<file path="src/rtl/multicycle_controller_pkg.sv">
// Shared types for the multicycle controller: FSM states, opcodes and
// datapath select encodings, plus the Moore output decode.
package multicycle_controller_pkg;

    typedef enum logic [3:0] {
        FETCH     = 4'd0,
        DECODE    = 4'd1,
        MEMADR    = 4'd2,
        MEMREAD   = 4'd3,
        MEMWRITE  = 4'd4,
        MEMWB     = 4'd5,
        EXEC_R    = 4'd6,
        LUI       = 4'd7,
        ALUWB     = 4'd8,
        BRANCH    = 4'd9,
        JAL       = 4'd10,
        JALR      = 4'd11,
        JALR_LINK = 4'd12,
        FAULT     = 4'd13
    } state_t;

    localparam logic [6:0] OP_LOAD   = 7'b0000011;
    localparam logic [6:0] OP_STORE  = 7'b0100011;
    localparam logic [6:0] OP_RTYPE  = 7'b0110011;
    localparam logic [6:0] OP_BRANCH = 7'b1100011;
    localparam logic [6:0] OP_JAL    = 7'b1101111;
    localparam logic [6:0] OP_JALR   = 7'b1100111;
    localparam logic [6:0] OP_LUI    = 7'b0110111;

    typedef enum logic [2:0] {
        IMM_I = 3'b000,
        IMM_S = 3'b001,
        IMM_B = 3'b010,
        IMM_J = 3'b011,
        IMM_U = 3'b100
    } imm_src_t;

    typedef enum logic [1:0] {
        ALU_ADD    = 2'b00,
        ALU_SUB    = 2'b01,
        ALU_FUNCT  = 2'b10,
        ALU_PASS_B = 2'b11
    } alu_op_t;

    typedef enum logic [1:0] {
        SRC_A_PC     = 2'b00,
        SRC_A_OLD_PC = 2'b01,
        SRC_A_RS1    = 2'b10
    } alu_src_a_t;

    typedef enum logic [1:0] {
        SRC_B_RS2  = 2'b00,
        SRC_B_IMM  = 2'b01,
        SRC_B_FOUR = 2'b10
    } alu_src_b_t;

    typedef enum logic [1:0] {
        RES_ALU_OUT    = 2'b00,
        RES_READ_DATA  = 2'b01,
        RES_ALU_RESULT = 2'b10
    } result_src_t;

    typedef struct packed {
        logic        mem_req;
        logic        adr_src;
        logic        reg_write;
        logic        pc_write;
        alu_src_a_t  alu_src_a;
        alu_src_b_t  alu_src_b;
        result_src_t result_src;
        alu_op_t     alu_op;
        logic        err;
    } ctrl_t;

    // Input-independent outputs of each state; anything not set stays 0.
    function automatic ctrl_t decode_state(state_t s);
        ctrl_t c;
        c = '0;
        case (s)
            FETCH: begin
                c.mem_req    = 1'b1;
                c.alu_src_b  = SRC_B_FOUR;
                c.result_src = RES_ALU_RESULT;
            end
            DECODE: begin
                c.alu_src_a = SRC_A_OLD_PC;
                c.alu_src_b = SRC_B_IMM;
            end
            MEMADR: begin
                c.alu_src_a = SRC_A_RS1;
                c.alu_src_b = SRC_B_IMM;
            end
            MEMREAD, MEMWRITE: begin
                c.mem_req = 1'b1;
                c.adr_src = 1'b1;
            end
            MEMWB: begin
                c.result_src = RES_READ_DATA;
                c.reg_write  = 1'b1;
            end
            EXEC_R: begin
                c.alu_src_a = SRC_A_RS1;
                c.alu_op    = ALU_FUNCT;
            end
            LUI: begin
                c.alu_src_b = SRC_B_IMM;
                c.alu_op    = ALU_PASS_B;
            end
            ALUWB: c.reg_write = 1'b1;
            BRANCH: begin
                c.alu_src_a = SRC_A_RS1;
                c.alu_op    = ALU_SUB;
            end
            JAL, JALR_LINK: begin
                c.alu_src_a = SRC_A_OLD_PC;
                c.alu_src_b = SRC_B_FOUR;
                c.pc_write  = 1'b1;
            end
            JALR: begin
                c.alu_src_a = SRC_A_RS1;
                c.alu_src_b = SRC_B_IMM;
            end
            FAULT:   c.err = 1'b1;
            default: c.err = 1'b1;
        endcase
        return c;
    endfunction

    function automatic logic is_wait_state(state_t s);
        return (s == FETCH) || (s == MEMREAD) || (s == MEMWRITE);
    endfunction

endpackage

</file>
<file path="src/rtl/multicycle_controller_if.sv">
// Unified-memory handshake between the controller (master) and memory (slave).
interface multicycle_controller_if;
    logic mem_req_o;
    logic adr_src_o;
    logic mem_write_o;
    logic mem_ready_i;

    modport master (
        output mem_req_o,
        output adr_src_o,
        output mem_write_o,
        input  mem_ready_i
    );

    modport slave (
        input  mem_req_o,
        input  adr_src_o,
        input  mem_write_o,
        output mem_ready_i
    );
endinterface

</file>
<file path="src/rtl/multicycle_controller_wait_timer.sv">
// Counts consecutive not-ready cycles in a memory state and flags expiry
// on the last permitted cycle so the FSM can fault instead of advancing.
module wait_timer #(
    parameter int WAIT_TIMEOUT = 16
) (
    input  logic clk_i,
    input  logic rst_n_i,
    input  logic clear,
    input  logic ready,
    output logic expired
);
    localparam int CW = $clog2(WAIT_TIMEOUT + 1);
    localparam logic [CW-1:0] LAST = CW'(WAIT_TIMEOUT - 1);

    logic [CW-1:0] count;

    // A completed access restarts the count, so each new wait state begins at 0.
    always_ff @(posedge clk_i or negedge rst_n_i) begin
        if (!rst_n_i) begin
            count <= '0;
        end else if (clear || ready) begin
            count <= '0;
        end else begin
            count <= count + 1'b1;
        end
    end

    assign expired = !clear && !ready && (count == LAST);
endmodule

</file>
<file path="src/rtl/multicycle_controller.sv">
// Multicycle RISC-V style control FSM: sequences fetch, decode, execute,
// memory and writeback, with a memory-wait timeout into a sticky fault state.
module multicycle_controller
    import multicycle_controller_pkg::*;
#(
    parameter int WAIT_TIMEOUT = 16
) (
    input  logic                    clk_i,
    input  logic                    rst_n_i,
    input  logic [6:0]              op_i,
    input  logic                    zero_i,
    multicycle_controller_if.master mem,
    output logic                    ir_write_o,
    output logic                    pc_write_o,
    output logic                    reg_write_o,
    output logic [1:0]              alu_src_a_o,
    output logic [1:0]              alu_src_b_o,
    output logic [1:0]              result_src_o,
    output logic [2:0]              imm_src_o,
    output logic [1:0]              alu_op_o,
    output logic                    err_o,
    output logic [3:0]              state_o
);
    state_t   state;
    state_t   next_state;
    ctrl_t    ctrl;
    imm_src_t imm_src;
    logic     timer_clear;
    logic     expired;
    logic     ready;

    assign ready       = mem.mem_ready_i;
    assign timer_clear = !is_wait_state(state);

    wait_timer #(
        .WAIT_TIMEOUT(WAIT_TIMEOUT)
    ) u_wait_timer (
        .clk_i   (clk_i),
        .rst_n_i (rst_n_i),
        .clear   (timer_clear),
        .ready   (ready),
        .expired (expired)
    );

    always_comb begin
        next_state = state;
        case (state)
            FETCH: begin
                if (expired)    next_state = FAULT;
                else if (ready) next_state = DECODE;
            end
            DECODE: begin
                case (op_i)
                    OP_LOAD, OP_STORE: next_state = MEMADR;
                    OP_RTYPE:          next_state = EXEC_R;
                    OP_BRANCH:         next_state = BRANCH;
                    OP_JAL:            next_state = JAL;
                    OP_JALR:           next_state = JALR;
                    OP_LUI:            next_state = LUI;
                    default:           next_state = FAULT;
                endcase
            end
            MEMADR:    next_state = (op_i == OP_LOAD) ? MEMREAD : MEMWRITE;
            MEMREAD: begin
                if (expired)    next_state = FAULT;
                else if (ready) next_state = MEMWB;
            end
            MEMWRITE: begin
                if (expired)    next_state = FAULT;
                else if (ready) next_state = FETCH;
            end
            MEMWB:     next_state = FETCH;
            EXEC_R:    next_state = ALUWB;
            LUI:       next_state = ALUWB;
            ALUWB:     next_state = FETCH;
            BRANCH:    next_state = FETCH;
            JAL:       next_state = ALUWB;
            JALR:      next_state = JALR_LINK;
            JALR_LINK: next_state = ALUWB;
            FAULT:     next_state = FAULT;
            default:   next_state = FAULT;
        endcase
    end

    // Moore outputs are registered alongside the state they belong to.
    always_ff @(posedge clk_i or negedge rst_n_i) begin
        if (!rst_n_i) begin
            state <= FETCH;
            ctrl  <= decode_state(FETCH);
        end else begin
            state <= next_state;
            ctrl  <= decode_state(next_state);
        end
    end

    // Immediate type follows the opcode, which only settles once the IR is loaded.
    always_comb begin
        imm_src = IMM_I;
        case (state)
            DECODE:  imm_src = (op_i == OP_JAL) ? IMM_J : IMM_B;
            MEMADR:  imm_src = (op_i == OP_STORE) ? IMM_S : IMM_I;
            LUI:     imm_src = IMM_U;
            default: imm_src = IMM_I;
        endcase
    end

    assign ir_write_o      = (state == FETCH) && ready;
    assign pc_write_o      = ctrl.pc_write || ir_write_o || ((state == BRANCH) && zero_i);
    assign mem.mem_write_o = (state == MEMWRITE) && ready;
    assign mem.mem_req_o   = ctrl.mem_req;
    assign mem.adr_src_o   = ctrl.adr_src;
    assign reg_write_o     = ctrl.reg_write;
    assign alu_src_a_o     = ctrl.alu_src_a;
    assign alu_src_b_o     = ctrl.alu_src_b;
    assign result_src_o    = ctrl.result_src;
    assign alu_op_o        = ctrl.alu_op;
    assign imm_src_o       = imm_src;
    assign err_o           = ctrl.err;
    assign state_o         = state;
endmodule
</file>
<file path="src/flat_wrapper.sv">
// flat-port wrapper written by rule: the top's interface ports become plain ports
module multicycle_controller_flat import multicycle_controller_pkg::*;
#(
    parameter int WAIT_TIMEOUT = 16
)
  (clk_i, rst_n_i, op_i, zero_i, ir_write_o, pc_write_o, reg_write_o, alu_src_a_o, alu_src_b_o, result_src_o, imm_src_o, alu_op_o, err_o, state_o, mem_mem_req_o, mem_adr_src_o, mem_mem_write_o, mem_mem_ready_i);
  multicycle_controller_if mem_i ();
  input  logic clk_i;
  input  logic rst_n_i;
  input  logic [6:0] op_i;
  input  logic zero_i;
  output logic ir_write_o;
  output logic pc_write_o;
  output logic reg_write_o;
  output logic [1:0] alu_src_a_o;
  output logic [1:0] alu_src_b_o;
  output logic [1:0] result_src_o;
  output logic [2:0] imm_src_o;
  output logic [1:0] alu_op_o;
  output logic err_o;
  output logic [3:0] state_o;
  output wire logic [$bits(mem_i.mem_req_o)-1:0] mem_mem_req_o;
  output wire logic [$bits(mem_i.adr_src_o)-1:0] mem_adr_src_o;
  output wire logic [$bits(mem_i.mem_write_o)-1:0] mem_mem_write_o;
  input wire logic [$bits(mem_i.mem_ready_i)-1:0] mem_mem_ready_i;
  assign mem_mem_req_o = mem_i.mem_req_o;
  assign mem_adr_src_o = mem_i.adr_src_o;
  assign mem_mem_write_o = mem_i.mem_write_o;
  assign mem_i.mem_ready_i = mem_mem_ready_i;
  multicycle_controller #(.WAIT_TIMEOUT(WAIT_TIMEOUT)) u_core (.clk_i(clk_i), .rst_n_i(rst_n_i), .op_i(op_i), .zero_i(zero_i), .mem(mem_i), .ir_write_o(ir_write_o), .pc_write_o(pc_write_o), .reg_write_o(reg_write_o), .alu_src_a_o(alu_src_a_o), .alu_src_b_o(alu_src_b_o), .result_src_o(result_src_o), .imm_src_o(imm_src_o), .alu_op_o(alu_op_o), .err_o(err_o), .state_o(state_o));
endmodule
</file>
<file path="config.mk">
export PLATFORM = ihp-sg13g2
export DESIGN_NAME = multicycle_controller_flat
export DESIGN_NICKNAME = d
export VERILOG_FILES = /design/src/rtl/multicycle_controller_pkg.sv /design/src/rtl/multicycle_controller_if.sv /design/src/rtl/multicycle_controller_wait_timer.sv /design/src/rtl/multicycle_controller.sv /design/src/flat_wrapper.sv
export SDC_FILE = /design/constraint.sdc
export NUM_CORES = 1
export LEC_CHECK = 0
export ABC_AREA = 0
export BUFFER_PORTS_ARGS = -buffer_cell sg13g2_buf_2
export CORE_MARGIN = 17
export CORE_UTILIZATION = 55
export CTS_CLUSTER_DIAMETER = 150
export DETAILED_ROUTE_END_ITERATION = 6
export PLACE_DENSITY = 0.87
export SETUP_SLACK_MARGIN = 0.02
export SYNTH_ARGS = -nofsm -noshare
export SYNTH_HDL_FRONTEND = slang
export SYNTH_HIERARCHICAL = 1
export SYNTH_SLANG_ARGS = --single-unit
</file>
<file path="constraint.sdc">
create_clock -name clk_i -period 1.9 [get_ports clk_i]
set_input_delay 0.095 -clock clk_i [delete_from_list [all_inputs] [get_ports clk_i]]
set_output_delay 0.095 -clock clk_i [all_outputs]
set_load 0.005 [all_outputs]
</file>
<file path="ihp-sg13g2_excerpts/config.mk">
# Some lines of ihp-sg13g2/config.mk
# The design's config.mk overrides what is set with ?=.
export DONT_USE_CELLS += \
sg13g2_lgcp_1 \
sg13g2_sighold \
sg13g2_slgcp_1 \
sg13g2_dfrbp_2
export CORE_MARGIN ?= 17.5
export PLACE_DENSITY ?= 0.65
export MIN_ROUTING_LAYER    ?= Metal2
export MAX_ROUTING_LAYER    ?= Metal5
</file>
<file path="ihp-sg13g2_excerpts/tech.lef">
# Some lines of ihp-sg13g2/lef/sg13g2_tech.lef
LAYER Metal1
  TYPE ROUTING ;
  DIRECTION HORIZONTAL ;
  PITCH 0.42 ;
  WIDTH 0.16 ;
END Metal1
LAYER Metal2
  TYPE ROUTING ;
  DIRECTION VERTICAL ;
  PITCH 0.48 ;
  WIDTH 0.20 ;
END Metal2
LAYER Metal3
  TYPE ROUTING ;
  DIRECTION HORIZONTAL ;
  PITCH 0.42 ;
  WIDTH 0.20 ;
END Metal3
LAYER Metal4
  TYPE ROUTING ;
  DIRECTION VERTICAL ;
  PITCH 0.48 ;
  WIDTH 0.20 ;
END Metal4
LAYER Metal5
  TYPE ROUTING ;
  DIRECTION HORIZONTAL ;
  PITCH 0.42 ;
  WIDTH 0.20 ;
END Metal5
# Some lines of ihp-sg13g2/lef/sg13g2_stdcell.lef
SITE CoreSite
  CLASS CORE ;
  SIZE 0.48 BY 3.78 ;
END CoreSite
</file>
<file path="ihp-sg13g2_excerpts/setRC.tcl">
# Some lines of ihp-sg13g2/setRC.tcl
# Resistance in kohm and capacitance in pF, per um of wire. Final timing uses extracted values instead.
set_layer_rc -layer Metal2 -resistance 2.53519E-03 -capacitance 1.69121E-04
set_layer_rc -layer Metal3 -resistance 1.54329E-03 -capacitance 1.82832E-04
set_layer_rc -layer Metal4 -resistance 6.31424E-04 -capacitance 1.66454E-04
set_layer_rc -layer Metal5 -resistance 6.84051E-04 -capacitance 8.57431E-05
set_wire_rc -signal -resistance 2.07259E-03 -capacitance 1.73072E-04
set_wire_rc -clock -resistance 2.48603E-03 -capacitance 1.44812E-04
</file>
<file path="ihp-sg13g2_excerpts/cells.lib">
/* Parts of the Liberty data used for synthesis and timing (excerpt, values as in the source).
   Cells: for some kinds of gate, the type with the most instances after synthesis of run 1. It also
   covers part of the worst setup path after layout of run 1. Some of that path's arcs have their
   delay table, with only the index points near the path's slews and loads. Further tables are
   examples, with their first few index points only. Everything else is left out. */
/* ihp-sg13g2/lib/sg13g2_stdcell_typ_1p20V_25C.lib */
library (sg13g2_stdcell_typ_1p20V_25C) {
  delay_model : table_lookup;
  capacitive_load_unit (1,pf);
  leakage_power_unit : "1pW";
  time_unit : "1ns";
  voltage_unit : "1V";
  input_threshold_pct_fall : 50;
  input_threshold_pct_rise : 50;
  nom_temperature : 25;
  nom_voltage : 1.2;
  output_threshold_pct_fall : 50;
  output_threshold_pct_rise : 50;
  slew_lower_threshold_pct_fall : 20;
  slew_lower_threshold_pct_rise : 20;
  slew_upper_threshold_pct_fall : 80;
  slew_upper_threshold_pct_rise : 80;
  operating_conditions (sg13g2_stdcell_typ_1p20V_25C) {
    process : 1;
    temperature : 25;
    voltage : 1.2;
  }
  power_lut_template (POWER_7x7ds1) {
    variable_1 : input_transition_time;
    variable_2 : total_output_net_capacitance;
  }
  lu_table_template (TIMING_DELAY_7x7ds1) {
    variable_1 : input_net_transition;
    variable_2 : total_output_net_capacitance;
  }
  power_lut_template (passive_POWER_7x1ds1) {
    variable_1 : input_transition_time;
  }
  cell (sg13g2_a21oi_1) {
    area : 9.072;
    cell_leakage_power : 114.477;
    pin (Y) {
      direction : "output";
      function : "!((A1*A2)+B1)";
      timing () {
        related_pin : "A2";
        timing_sense : negative_unate;
        timing_type : combinational;
        cell_fall (TIMING_DELAY_7x7ds1) {
          index_1 ("0.0966, 0.174");
          index_2 ("0.001, 0.0234");
          values ( \
            "0.0725252, 0.175583", \
            "0.0914559, 0.207923" \
          );
        }
      }
    }
    pin (A1) {
      direction : "input";
      capacitance : 0.00301392;
    }
    pin (A2) {
      direction : "input";
      capacitance : 0.00304949;
    }
    pin (B1) {
      direction : "input";
      capacitance : 0.00287829;
    }
  }
  cell (sg13g2_and2_1) {
    area : 9.072;
    pin (X) {
      direction : "output";
      function : "(A*B)";
      timing () {
        related_pin : "B";
        timing_sense : positive_unate;
        timing_type : combinational;
        cell_rise (TIMING_DELAY_7x7ds1) {
          index_1 ("0.0186, 0.0966");
          index_2 ("0.001, 0.0234, 0.039");
          values ( \
            "0.0708644, 0.139707, 0.183297", \
            "0.101782, 0.171414, 0.21506" \
          );
        }
      }
    }
    pin (A) {
      direction : "input";
      capacitance : 0.00254256;
    }
    pin (B) {
      direction : "input";
      capacitance : 0.00253612;
    }
  }
  cell (sg13g2_buf_1) {
    area : 7.2576;
    pin (X) {
      direction : "output";
      function : "A";
      timing () {
        related_pin : "A";
        timing_sense : positive_unate;
        timing_type : combinational;
        cell_rise (TIMING_DELAY_7x7ds1) {
          index_1 ("0.0186, 0.0966, 0.174");
          index_2 ("0.001, 0.0234, 0.039, 0.0648");
          values ( \
            "0.0497009, 0.115315, 0.158891, 0.230819", \
            "0.0829743, 0.149228, 0.192875, 0.26469", \
            "0.103788, 0.170779, 0.214343, 0.286279" \
          );
        }
      }
    }
    pin (A) {
      direction : "input";
      capacitance : 0.00226339;
    }
  }
  cell (sg13g2_dfrbpq_1) {
    area : 48.9888;
    cell_leakage_power : 510.516;
    pin (Q) {
      direction : "output";
      function : "IQ";
    }
    pin (CLK) {
      direction : "input";
      capacitance : 0.00276968;
      internal_power () {
        rise_power (passive_POWER_7x1ds1) {
          index_1 ("0.0186, 0.0966");
          values ( \
            "0.0110468, 0.0106605" \
          );
        }
      }
    }
    pin (D) {
      direction : "input";
      capacitance : 0.00141962;
    }
    pin (RESET_B) {
      direction : "input";
      capacitance : 0.00508666;
    }
    ff (IQ,IQN) {
      clear : "RESET_B'";
      clocked_on : "CLK";
      next_state : "D";
    }
  }
  cell (sg13g2_dfrbpq_2) {
    area : 50.8032;
    pin (Q) {
      direction : "output";
      function : "IQ";
      timing () {
        related_pin : "CLK";
        timing_sense : non_unate;
        timing_type : rising_edge;
        cell_rise (TIMING_DELAY_7x7ds1) {
          index_1 ("0.0186, 0.0966");
          index_2 ("0.001, 0.0468, 0.078");
          values ( \
            "0.167479, 0.239245, 0.282804", \
            "0.205028, 0.276785, 0.320311" \
          );
        }
      }
    }
    pin (CLK) {
      direction : "input";
      capacitance : 0.00277906;
    }
    pin (D) {
      direction : "input";
      capacitance : 0.00142328;
    }
    pin (RESET_B) {
      direction : "input";
      capacitance : 0.00513072;
    }
    ff (IQ,IQN) {
      clear : "RESET_B'";
      clocked_on : "CLK";
      next_state : "D";
    }
  }
  cell (sg13g2_nand2_1) {
    area : 7.2576;
    cell_leakage_power : 81.2456;
    pin (Y) {
      direction : "output";
      function : "!(A*B)";
      timing () {
        related_pin : "B";
        timing_sense : negative_unate;
        timing_type : combinational;
        cell_fall (TIMING_DELAY_7x7ds1) {
          index_1 ("0.0966, 0.174");
          index_2 ("0.001, 0.0234, 0.039");
          values ( \
            "0.0596944, 0.16506, 0.229528", \
            "0.0739712, 0.196359, 0.264002" \
          );
        }
      }
    }
    pin (A) {
      direction : "input";
      capacitance : 0.00288593;
    }
    pin (B) {
      direction : "input";
      capacitance : 0.00297812;
    }
  }
  cell (sg13g2_nor2_1) {
    area : 7.2576;
    cell_leakage_power : 82.9235;
    pin (Y) {
      direction : "output";
      function : "!(A+B)";
      internal_power () {
        related_pin : "B";
        rise_power (POWER_7x7ds1) {
          index_1 ("0.0186, 0.0966");
          index_2 ("0.001, 0.0234, 0.039");
          values ( \
            "0.00214703, 0.00254861, 0.00255102", \
            "0.00206685, 0.00230515, 0.00233929" \
          );
        }
      }
    }
    pin (A) {
      direction : "input";
      capacitance : 0.00304068;
    }
    pin (B) {
      direction : "input";
      capacitance : 0.00291906;
    }
  }
  cell (sg13g2_nor2_2) {
    area : 10.8864;
    pin (Y) {
      direction : "output";
      function : "!(A+B)";
      timing () {
        related_pin : "B";
        timing_sense : negative_unate;
        timing_type : combinational;
        cell_rise (TIMING_DELAY_7x7ds1) {
          index_1 ("0.0186, 0.0966");
          index_2 ("0.001, 0.0234");
          values ( \
            "0.0310609, 0.0993172", \
            "0.0515849, 0.133242" \
          );
        }
      }
    }
    pin (A) {
      direction : "input";
      capacitance : 0.00580332;
    }
    pin (B) {
      direction : "input";
      capacitance : 0.00560432;
    }
  }
  cell (sg13g2_o21ai_1) {
    area : 9.072;
    cell_leakage_power : 126.64;
    pin (Y) {
      direction : "output";
      function : "!((A1+A2)*B1)";
    }
    pin (A1) {
      direction : "input";
      capacitance : 0.00337155;
    }
    pin (A2) {
      direction : "input";
      capacitance : 0.0033406;
    }
    pin (B1) {
      direction : "input";
      capacitance : 0.00320963;
    }
  }
}
</file>
# Word level (Yosys, flattened, before mapping)
# Index checks and enable logic that the tools add are counted.
# totals
input_bits	11
wordCells	92
reg_bits	22
out_inout_bits	22
# op_classes
mux	22
eq_ne	32
n_reduce_logical	26
addsub	1
# op_table
op	n
== test 4 bit, second input constant	10
== test 4 x 3 -> 1 bit, second input constant	8
one-hot mux 4 bit (8 select lines)	1
two-way mux 4 bit	6
one-hot mux 4 bit (6 select lines)	1
== test 7 x 6 -> 1 bit, second input constant	3
== test 7 bit, second input constant	3
== test 4 x 2 -> 1 bit, second input constant	4
OR reduction 13 bit	1
one-hot mux 2 bit (2 select lines)	3
OR reduction 3 bit	4
OR reduction 4 bit	3
one-hot mux 3 bit (3 select lines)	1
== test 4 x 1 -> 1 bit, second input constant	2
zero test 4 bit	2
OR reduction 2 bit	4
== test 7 x 2 -> 1 bit, second input constant	1
two-way mux 1 bit	7
one-hot mux 2 bit (3 select lines)	1
adder 5 x 1 -> 5 bit, second input constant	1
== test 5 x 4 -> 1 bit, second input constant	1
logical AND 1 bit	5
logical OR 1 bit	5
two-way mux 5 bit	1
2 further kinds	3

# Depth between registers and ports, before layout
# Gate-level depths: netlist of run 1.
# depth
ltp_word	10
ltp_mapped	16
mapped_depth_nobuf	13

# Cells and area by module
# Netlist of run 1, hierarchy kept.
# modules_own_cells
module	n_inst	area_per_inst_um2	cells_each	seq_area_each_um2
multicycle_controller	1	2124.6	152	832.8
wait_timer	1	391.9	20	244.9

# Least setup slack after synthesis of run 1
# No wires, ideal clock.
# synth_path
kind	reg-to-reg
from	reg u_core.state[1], in the netlist u_core/state_o[1]
to	reg u_core.ctrl, in the netlist u_core/reg_write_o
slack_ns	0.173
path_stages_with_launch	16
required_time_ns	1.782
setup_time_ns	0.118
t_arrival_ns	1.609
cell_sequence	dfrbpq_1 buf_4 nand2_1 nor2_1 o21ai_1 or2_1 buf_1 nor3_1 inv_1 nand3b_1 a21oi_1 nor2b_2 inv_2 nor3_1 and2_1 nand2b_1
# synth_via
elab_chain_len	10
# synth_rtl
item	line_no	source
from (decl)	multicycle_controller.sv:24	state_t state;
from (signal assigned)	multicycle_controller.sv:91	state <= next_state;
== test 4 x 2 -> 1 bit or zero test 4 bit (tied branches)	multicycle_controller_pkg.sv:130	return (s == FETCH) || (s == MEMREAD) || (s == MEMWRITE);
logical OR 1 bit	multicycle_controller_pkg.sv:130	
logical OR 1 bit (*)	multicycle_controller_pkg.sv:130	
logical AND 1 bit (*) (2 in series)	multicycle_controller_wait_timer.sv:28	assign expired = !clear && !ready && (count == LAST);
net u_core.expired	multicycle_controller.sv:29	logic expired;
two-way mux 4 bit (on tied branches)	multicycle_controller.sv:49, multicycle_controller.sv:65, multicycle_controller.sv:69	
one-hot mux 4 bit (8 select lines) (*)	multicycle_controller.sv:47	case (state)
net u_core.next_state[1]	multicycle_controller.sv:25	state_t next_state;
== test 4 x 3 -> 1 bit or == test 4 bit (tied branches)	multicycle_controller_pkg.sv:79	case (s)
OR reduction 2 bit (no source line) (*)	n/a	
two-way mux 1 bit (*)	multicycle_controller_pkg.sv:79	
to (signal assigned)	multicycle_controller.sv:89	ctrl <= decode_state(FETCH);
to (signal assigned)	multicycle_controller.sv:92	ctrl <= decode_state(next_state);
to (decl)	multicycle_controller.sv:26	ctrl_t ctrl;
# The timed path passes the listed nets; every way through them passes the cells marked *.

# Worst setup path after layout of run 1
# layout_path
from	reg u_core.state[0], in the netlist u_core/state_o[0]
to	reg u_core.ctrl, in the netlist u_core/alu_op_o[0]
# layout_via
elab_chain_len	9
# layout_rtl
item	line_no
== test 4 x 2 -> 1 bit or zero test 4 bit (tied branches)	multicycle_controller_pkg.sv:130
logical OR 1 bit	multicycle_controller_pkg.sv:130
logical OR 1 bit (*)	multicycle_controller_pkg.sv:130
logical AND 1 bit (*) (2 in series)	multicycle_controller_wait_timer.sv:28
net u_core.expired	multicycle_controller.sv:29
two-way mux 4 bit (on tied branches)	multicycle_controller.sv:49, multicycle_controller.sv:65, multicycle_controller.sv:69
one-hot mux 4 bit (8 select lines) (*)	multicycle_controller.sv:47
== test 4 bit or == test 4 x 3 -> 1 bit (tied branches)	multicycle_controller_pkg.sv:79
one-hot mux 2 bit (3 select lines) (*)	multicycle_controller_pkg.sv:79
# Marked as above.

# Use of the excerpt's cells after synthesis of run 1
# synth_cell_usage
lib_cell	n	area_um2
dfrbpq_1	22	1077.8
nor2_1	19	137.9
nand2_1	14	101.6
a21oi_1	12	108.9
o21ai_1	9	81.6
buf_1	9	65.3
and2_1	6	54.4
nor2_2	1	10.9
other types (25)	80	878.1
all cells	172	2516.5

# Cell delays on the worst setup path of the routed design of run 1
# Loads are pin plus wire capacitance. Wire resistance can move a delay away from a plain table lookup.
# layout_path_start
kind	reg-to-reg
launch_clock_arrival_ns	0.1979
# layout_path_arcs
lib_cell	arc	edges	wire_delay_in_ns	in_slew_ns	fanout	load_pF	cell_delay_ns
dfrbpq_2	CLK -> Q	rise -> rise	0.0000	0.0664	8	0.0362	0.2455
nand2_2	B -> Y	rise -> fall	0.0002	0.0837	3	0.0142	0.0851
nor2_2	B -> Y	fall -> rise	0.0001	0.0633	2	0.0109	0.0762
o21ai_1	A2 -> Y	rise -> fall	0.0001	0.0678	1	0.0038	0.0667
or2_2	A -> X	fall -> fall	0.0000	0.0503	6	0.0268	0.1772
nor3_2	C -> Y	fall -> rise	0.0002	0.0679	3	0.0166	0.1327
a21oi_1	A2 -> Y	rise -> fall	0.0002	0.1476	1	0.0056	0.1080
nand2b_1	A_N -> Y	fall -> fall	0.0001	0.0648	1	0.0093	0.1176
nand4_1	C -> Y	fall -> rise	0.0002	0.0714	5	0.0202	0.1169
buf_1	A -> X	rise -> rise	0.0001	0.1059	1	0.0045	0.0960
buf_1	A -> X	rise -> rise	0.0000	0.0312	6	0.0247	0.1244
nand2_1	B -> Y	rise -> fall	0.0001	0.1068	1	0.0071	0.0907
o21ai_1	A2 -> Y	fall -> rise	0.0001	0.0597	1	0.0030	0.0884
and2_1	B -> X	rise -> rise	0.0000	0.0725	1	0.0017	0.0945
# layout_capture
t_arrival_ns	1.8192
required_time_ns	1.9853
slack_ns	0.1662

==> impl_metrics.ini, run 1 <==
[clock_network]
insertion_delay_ns = 0.20
clock_tree.root_cell = buf_2
ctsLongestPathBuffers = 2
clkSlewWorstSetupHoldPaths_ns = 0.07
cts-buffers-inserted = 5
cts_hold_repair.buffers = 0
cts.htree.levels = 2
tritoncts = built
cts_sinks = 22

[cells_and_area]
area.growth.synth_to_final_pct = 12.3
nFillCells = 236
final_net_count = 220
antenna_diode_instance_count = 0
final_core_utilization_pct = 65.4
most_common_cell_after_layout_fill_and_taps_aside = buf_2
commonest_cells_after_routing_fill_and_taps_aside = buf_2, dfrbpq_1, nor2_1
post_route_cells_drive_above_1_share_pct = 27.3

[drt]
drt-pass1-iter-count = 4
drt_iter0_markers = 111
num_vias = 1313
route.detailed.drc = 0
drt.antenna.violating_nets = 0
post_drt_via_cell_ratio = 6.28
wl_per_cell_um = 24.2
wl_um = 5050

[placement]
port_buffers = 32
gp_congestion = 0.520
hpwlAfterDp_um = 4090

[synth]
synth_area_per_cell_um2 = 14.6
syn_nets = 183
ys_warn_count = 5
yosysSeqAreaShare_pct = 42.8
number_of_flip_flops_and_latches_in_the_synthesized_netlist = 22
distinct_cell_type_count_after_synthesis = 33
synth_top_cell_by_area = dfrbpq_1
synth_cells = 172
yosysTopAreaCellShare_pct = 42.8
synth.area.top_cells = dfrbpq_1, nor2_1, a21oi_1, nand2_1, o21ai_1
synth.cell_area_um2 = 2520

[global_route]
initial_antenna_violation_count = 0
grtUsagemetal2_pct = 20.5
globalRoutemetal4Util_pct = 0.472
grt_usage_pct = 7.03
largest_net_degree_at_the_start_of_global_routing = 9
metal3_usage_pct = 8.91
wire_length_of_the_first_global_routing_pass_um = 7980
via_count_of_the_first_global_routing_pass = 1257
grt_most_used_layer = Metal2
overflow = 0

[outcome]
outcome = completed

[worst_setup_path]
reg2reg_setup_slack_ns = 0.17
cp-end-kind = flop
worstPathMaxFanout = 8
criticalPathCategory = flop to flop
worst_r2r_endpoint = u_core/alu_op_o[0]
worst_ep_arrival_time_ns = 1.82
critical_path.startpoint_type = flop
timing.critical_path.required_ns = 1.99
worstRegToRegCells = 13
worst_reg2reg_startpoint = u_core/state_o[0]

[die]
die_area_um2 = 10300
io_pins = 33
fp-row-count = 17
die-height_um = 102
initial_utilization_pct = 58.3
nWellTaps = 0
die_width_um = 102
floorplan.core_area_um2 = 4320

[timing]
hold_violations = 0
max_freq_mhz = 577
portion_of_the_clock_cycle_consumed_by_the_worst_path_in_the_final_layout_pct = 91.3
fanout_violations = 0
slew_headroom_pct = 90.1
totalNegativeSetupSlack_ns = 0
worst-slew-pin-transition_ns = 0.248
slew_viol_final = 0
setup_viol = 0
finalCriticalPeriod_ns = 1.73
skew_ns = 0.00541
grt_setup_unrepaired = false

[run]
maxCapViolCount = 0

[power_and_ir_drop]
pwr_density_cell_nw_per_um2 = 588
power_leakage_uw = 0.106
vdd.ir_drop.worst_mv = 4.74
totalPowerFinal_uw = 1660

[hold_path]
timing.hold.worst.class = input pin to async pin
[worst max-delay path by stage]
stage	startpoint	endpoint	slack (ns)	cells after the start
6_report	u_core/state_o[0]	u_core/alu_op_o[0]	0.17	13
5_1_grt	u_core/state_o[0]	imm_src_o[0]	0.02	12
4_1_cts	u_core/state_o[1]	imm_src_o[0]	0.03	12
3_5_place_dp	u_core/state_o[1]	u_core/reg_write_o	-0.05	13
3_3_place_gp	u_core/state_o[0]	u_core/reg_write_o	0.15	13
2_1_floorplan	u_core/state_o[1]	u_core/reg_write_o	0.17	15
[registers in the layout, summed over array words and instances, names as in the netlist]
register / cells
u_core/state_o: 4
u_core/mem.mem_req_o: 1
u_core/mem.adr_src_o: 1
u_core/u_wait_timer/count: 5
u_core/reg_write_o: 1
u_core/err_o: 1
u_core/alu_op_o: 2
u_core/alu_src_a_o: 2
u_core/result_src_o: 2
u_core/alu_src_b_o: 2
u_core/ctrl: 1
[area by class of cell]
cell class | count | area [um^2] | area share, %
clock buffers | 5 | 45.4 | 1.61
clock inverters | 2 | 10.9 | 0.385
inverters | 12 | 72.6 | 2.57
repair buffers | 46 | 392 | 13.9
flip-flops and latches | 22 | 1080 | 38.3
multi-input cells | 122 | 1220 | 43.3
[cell families after synthesis]
logic type / Yosys count / share of synthesized area, %
buffers and inverters: 28 / 9.59
DFF: 22 / 42.8
and+or+nand+nor: 88 / 32.9
AOI/OAI and AO/OA: 28 / 11.2
xor gates and xnor gates: 6 / 3.46
[per-layer routing]
layer	part of all wire [%]	routed length (um)	up-vias
Metal1	-	-	658
Metal2	57	2870	608
Metal3	38	1940	47
Metal4	4.8	241	0
Metal5	0	0	-
[what timing repair did]
action                     CTS  global route
setup endpoints to repair    7             8
setup buffers                1             2
resized for setup            3             6
pin swaps                    0             3
[per-stage QoR]
stage | cells | area [um^2] | hold WS, ns | setup WS (ns)
after floorplan | 172 | 2520 | 0.192 | 0.173
after global placement | 199 | 2720 | 0.297 | 0.146
after detailed placement | 199 | 2720 | 0.308 | -0.0468
after CTS | 207 | 2790 | 0.0980 | 0.0309
after global routing | 209 | 2830 | 0.0839 | 0.0196
final | 209 | 2830 | 0.104 | 0.166
[synthesized netlist by cell type (all sizes together)]
master / count
nor2b: 5
a21o: 4
and4: 3
buf: 16
nand2b: 8
nand4: 6
or2: 6
nand2: 14
nand3b: 2
or4: 2
or3: 2
dfrbpq: 22
a221oi: 2
inv: 12
a21oi: 12
and3: 1
nor2: 20
xor2: 4
a22oi: 1
nand3: 6
and2: 7
nor3: 6
xnor2: 2
o21ai: 9
[where the power goes]
group / internal, uW / switching (uW)
Sequential: 806 / 49.6
Clock: 55.7 / 95.8
Combinational: 284 / 369
[critical path: stages, from the launching register on]
cell,delay [ns]
dfrbpq_2,0.25
nand2_2,0.09
nor2_2,0.08
o21ai_1,0.07
or2_2,0.18
nor3_2,0.13
a21oi_1,0.11
nand2b_1,0.12
nand4_1,0.12
buf_1,0.10
buf_1,0.12
nand2_1,0.09
o21ai_1,0.09
and2_1,0.09
No activity file was read; power rests on OpenSTA's default activity.
==> run 2: changes to the inputs <==
Settings changed: REMOVE_ABC_BUFFERS set to 1.
==> run 2 against run 1 <==
Net effect:
- highest routed layer unchanged
- setup slack worse by 0.058 ns
- total power increased by 1.6%
- worst hold slack improved by 0.035 ns
- global-route usage decreased by 0.39 points
- critical endpoint is now u_core/alu_src_b_o[1]
- via count increased by 1.8%
- clock power down 3%
- design area increased by 2.1%
- combinational power increased by 6.0%
- first-iteration DRC count up 35%
- routed wire length decreased by 3.4%
- die area is the same
==> impl_metrics.ini, run 2 (same netlist as run 1, synthesis figures left out) <==
[outcome]
outcome = completed

[global_route]
overflow = 0
largest_net_degree_at_the_start_of_global_routing = 9
via_count_of_the_first_global_routing_pass = 1290
grt_usage_pct = 6.64
initial_antenna_violation_count = 0
wire_length_of_the_first_global_routing_pass_um = 7760

[placement]
port_buffers = 32
dpl.cell_count = 198
placedInstanceArea_um2 = 2710
gp_congestion = 0.524
hpwlAfterDp_um = 3790

[timing]
max_freq_mhz = 558
setup_viol = 0
finalCriticalPeriod_ns = 1.79
skew_ns = 0.00319
slew_headroom_pct = 91.1
worst-slew-pin-transition_ns = 0.224
hold_violations = 0
fanout_violations = 0
totalNegativeSetupSlack_ns = 0
portion_of_the_clock_cycle_consumed_by_the_worst_path_in_the_final_layout_pct = 94.3
slew_viol_final = 0

[worst_setup_path]
worst_ep_arrival_time_ns = 1.87
cp-end-kind = flop
critical_path.startpoint_type = flop
worstPathMaxFanout = 7
criticalPathCategory = flop to flop
timing.critical_path.required_ns = 1.97

[cells_and_area]
antenna_diode_instance_count = 0
largest-register = u_core/u_wait_timer/count
layout_cells_excl_fill = 218
commonest_cells_after_routing_fill_and_taps_aside = buf_2, buf_1, dfrbpq_1
largest_register_ff_count = 5
final_net_count = 229
area.growth.synth_to_final_pct = 14.6
post_route_cells_drive_above_1_share_pct = 25.7
most_common_cell_after_layout_fill_and_taps_aside = buf_2
final_design_area_no_fill_um2 = 2880

[die]
die-height_um = 102
die_width_um = 102
initial_utilization_pct = 58.3
floorplan.core_area_um2 = 4320
fp-row-count = 17
nWellTaps = 0
io_pins = 33
die_area_um2 = 10300

[drt]
drt-pass1-iter-count = 4
wl_per_cell_um = 22.4
num_vias = 1337
wl_um = 4880
post_drt_via_cell_ratio = 6.13
route.detailed.drc = 0
drt_iter0_markers = 150
drt.antenna.violating_nets = 0

[clock_network]
cts_sinks = 22
cts_hold_repair.buffers = 0
clock_tree.root_cell = buf_2
tritoncts = built
cts.htree.levels = 2
ctsLongestPathBuffers = 2
insertion_delay_ns = 0.19
clkSlewWorstSetupHoldPaths_ns = 0.06
cts-buffers-inserted = 5

[hold_path]
timing.hold.worst.class = input pin to async pin

[power_and_ir_drop]
totalPowerFinal_uw = 1690
vdd.ir_drop.worst_mv = 3.99
pwr_density_cell_nw_per_um2 = 585
power_leakage_uw = 0.105

[run]
maxCapViolCount = 0
run 2: cell count changes in the layout (fill, tap and decap cells not counted), sizes merged:
| cell | before | now |
|---|---|---|
| buf | 51 | 60 |
run 2: stage by stage:
stage                     hold slack (ns)  setup WS, ns  util [%]
final                               0.139         0.108      66.8
after global routing                0.130       -0.0290      66.8
after CTS                           0.134        0.0313      64.6
after detailed placement            0.318       -0.0586      62.7
after global placement              0.310         0.114      62.7
after floorplan                     0.192        0.0897         -
run 2: layer usage:
layer / routed length, um / share of wire (%) / up-vias / track usage [%]
Metal5: 0 / 0 / - / 0
Metal3: 1810 / 37 / 43 / 8.47
Metal2: 2850 / 58 / 615 / 19.5
Metal1: - / - / 679 / -
Metal4: 221 / 4.5 / 0 / 0.236
run 2: worst paths after layout:
| path | slack, ns | endpoint | cells after the start | start |
|---|---|---|---|---|
| worst min register to register | 0.35 | u_core/u_wait_timer/count[0] | 1 | u_core/u_wait_timer/count[0] |
| min in group clk_i | 0.18 | u_core/u_wait_timer/count[1] | 3 | mem_mem_ready_i |
| worst max register to register | 0.11 | u_core/alu_src_b_o[1] | 13 | u_core/state_o[1] |
| worst min-delay path | 0.14 | u_core/alu_op_o[1] | 1 | rst_n_i |
| worst max-delay path | 0.11 | u_core/alu_src_b_o[1] | 13 | u_core/state_o[1] |
| max in group asynchronous | 1.46 | u_core/state_o[1] | 2 | rst_n_i |
run 2: power breakdown:
group / switching, uW / internal, uW
logic: 385 / 308
clock network: 92.4 / 55.7
registers: 39.9 / 806
run 2: repair_timing:
item                       CTS  global route
setup endpoints to repair    6            12
setup buffers                2            11
pin swaps                    1             2
gates resized for setup      3             3
run 2: layout make-up:
class	instances	area, um^2
clock buffers	5	45.4
clock inverters	2	10.9
fillers	217	1440
inverters	12	72.6
multi-input cells	122	1210
flip-flops and latches	22	1080
repair buffers	55	461
run 2: worst max-delay path, cell delays in order (launching register included):
cell      delay [ns]
dfrbpq_2        0.23
nand2_1         0.10
nor2_1          0.11
o21ai_1         0.08
or2_2           0.18
nor3_2          0.14
buf_1           0.11
a21oi_1         0.06
nand2b_1        0.10
nand4_1         0.07
buf_2           0.11
buf_1           0.16
xnor2_1         0.12
a21oi_1         0.10
==> run 3: changes to the inputs <==
Clock period 1.9 ns to 1.8 ns, I/O delays scaled along.
==> run 3 against run 2 <==
Net effect:
- sequential share of layout area is 0.58 points higher
- critical path depth is the same
- sequential power up 4.8%
- first-iteration DRC count shrank 44%
- clock skew increased by 0.00098 ns
- design area is 1.7% lower
- routed wire length is 9.1% lower
- core utilization shrank 1.1 points
- critical path type unchanged
- highest routed layer unchanged
==> impl_metrics.ini, run 3 (same netlist as run 1, synthesis figures left out) <==
[cells_and_area]
largest_register_ff_count = 5
most_common_cell_after_layout_fill_and_taps_aside = buf_2
post_route_cells_drive_above_1_share_pct = 25.5
final_net_count = 223
antenna_diode_instance_count = 0
area.growth.synth_to_final_pct = 12.6
final_design_area_no_fill_um2 = 2830
largest-register = u_core/u_wait_timer/count
commonest_cells_after_routing_fill_and_taps_aside = buf_2, dfrbpq_1, nor2_1

[global_route]
grt_usage_pct = 6.19
globalRoutemetal4Util_pct = 0.283
overflow = 0
grt_most_used_layer = Metal2
largest_net_degree_at_the_start_of_global_routing = 9
wire_length_of_the_first_global_routing_pass_um = 7310
metal3_usage_pct = 8.22
via_count_of_the_first_global_routing_pass = 1180
initial_antenna_violation_count = 0
grtUsagemetal2_pct = 17.6

[worst_setup_path]
timing.critical_path.slowest_stage_cell = dfrbpq_2
timing.critical_path.required_ns = 1.87
critical_path.startpoint = u_core/state_o[1]
timing.critical_path.cells = nand2_1, nor2_1, o21ai_1, or2_1, nor3_2, inv_2, nor2_1, a21oi_1, nand4_1, buf_2, buf_1, xnor2_1, a21oi_1
worst_ep_arrival_time_ns = 1.70
cp-end-kind = flop
cp_top_family = simple AND/OR/NAND/NOR gates
criticalPathCategory = flop to flop
critical_path.max_stage_delay_ns = 0.22
critical_path.startpoint_type = flop
worstPathMaxFanout = 8
critPathBufInv = 3
worst_reg2reg_startpoint = u_core/state_o[1]

[power_and_ir_drop]
power.combinational.fraction_pct = 40.1
totalPowerFinal_uw = 1730
power_leakage_uw = 0.107
netSwitchingFraction_pct = 29.7
share_seq_of_total_power_pct = 51.1
pwr_density_cell_nw_per_um2 = 612
p_int_uw = 1220
net-switching-power_uw = 515
vdd.ir_drop.worst_mv = 3.10
power_frac_clock_pct = 8.8

[hold_path]
timing.hold.worst.class = input pin to async pin

[clock_network]
tritoncts = built
insertion_delay_ns = 0.19
clock_tree.root_cell = buf_2
cts.htree.levels = 2
clkSlewWorstSetupHoldPaths_ns = 0.06
cts-buffers-inserted = 5
ctsLongestPathBuffers = 2
cts_sinks = 22

[placement]
gp_congestion = 0.520
dp_slack_ns = 0.0315
port_buffers = 32
placedInstanceArea_um2 = 2740
hpwlAfterDp_um = 3630

[die]
initial_utilization_pct = 58.3
die_width_um = 102
die_area_um2 = 10300
fp-row-count = 17
nWellTaps = 0
floorplan.core_area_um2 = 4320
die-height_um = 102
io_pins = 33

[timing]
slew_headroom_pct = 91.8
portion_of_the_clock_cycle_consumed_by_the_worst_path_in_the_final_layout_pct = 90.4
grt_setup_unrepaired = false
setup_viol = 0
worst-slew-pin-transition_ns = 0.206
hold_violations = 0
slew_viol_final = 0
skew_ns = 0.00417
max_freq_mhz = 615
fanout_violations = 0
totalNegativeSetupSlack_ns = 0
final_critical_path_setup_slack_ns = 0.173
finalCriticalPeriod_ns = 1.63

[run]
maxCapViolCount = 0

[drt]
post_drt_via_cell_ratio = 5.88
drt_iter0_markers = 84
route.detailed.drc = 0
drt-pass1-iter-count = 4
drt.antenna.violating_nets = 0
num_vias = 1246
wl_um = 4440
wl_per_cell_um = 20.9

[outcome]
outcome = completed
-- run 3: stage by stage --
step	hold slack, ns	std cells	util, %
floorplan	0.187	156	-
global placement	0.264	202	63.4
detailed placement	0.269	202	63.4
CTS	0.0714	210	65.0
global route	0.0530	212	65.6
finish	0.0772	212	65.6
-- run 3: worst register-to-register path: stages (launching register included) --
cell,delay [ns]
dfrbpq_2,0.22
nand2_1,0.09
nor2_1,0.10
o21ai_1,0.07
or2_1,0.13
nor3_2,0.13
inv_2,0.07
nor2_1,0.07
a21oi_1,0.08
nand4_1,0.09
buf_2,0.14
buf_1,0.14
xnor2_1,0.12
a21oi_1,0.07
-- run 3: cell type report --
class | count | area (um^2)
fillers | 229 | 1480
multi-input cells | 122 | 1210
flip-flops and latches | 22 | 1080
repair buffers | 49 | 415
inverters | 12 | 72.6
clock buffers | 5 | 45.4
clock inverters | 2 | 10.9
-- run 3: layer usage --
layer	routed length, um	up-vias
Metal4	128	0
Metal3	1700	25
Metal5	0	-
Metal2	2610	561
Metal1	-	660
-- run 3: path summary, 6_finish.rpt --
check,to,slack (ns),cells past startpoint
max,u_core/alu_src_b_o[1],0.17,13
min,u_core/alu_op_o[1],0.08,1
max reg2reg,u_core/alu_src_b_o[1],0.17,13
min reg2reg,u_core/u_wait_timer/count[0],0.33,1
max in group asynchronous,u_core/state_o[0],1.25,3
min in group clk_i,u_core/alu_op_o[1],0.23,4
-- run 3: power groups by stage --
stage	Clock, uW	Combinational (uW)	Sequential (uW)
after floorplan	0	393	921
after global placement	0	666	895
after detailed placement	0	677	899
after CTS	159	680	887
after global routing	176	787	894
final	153	695	887
-- run 3: repair_timing --
| action | in CTS | in global routing |
|---|---|---|
| hold buffers | 0 | 0 |
| setup buffers | 1 | 2 |
| pin swaps | 0 | 3 |
| gates resized for setup | 1 | 5 |
| setup endpoints to repair | 3 | 9 |
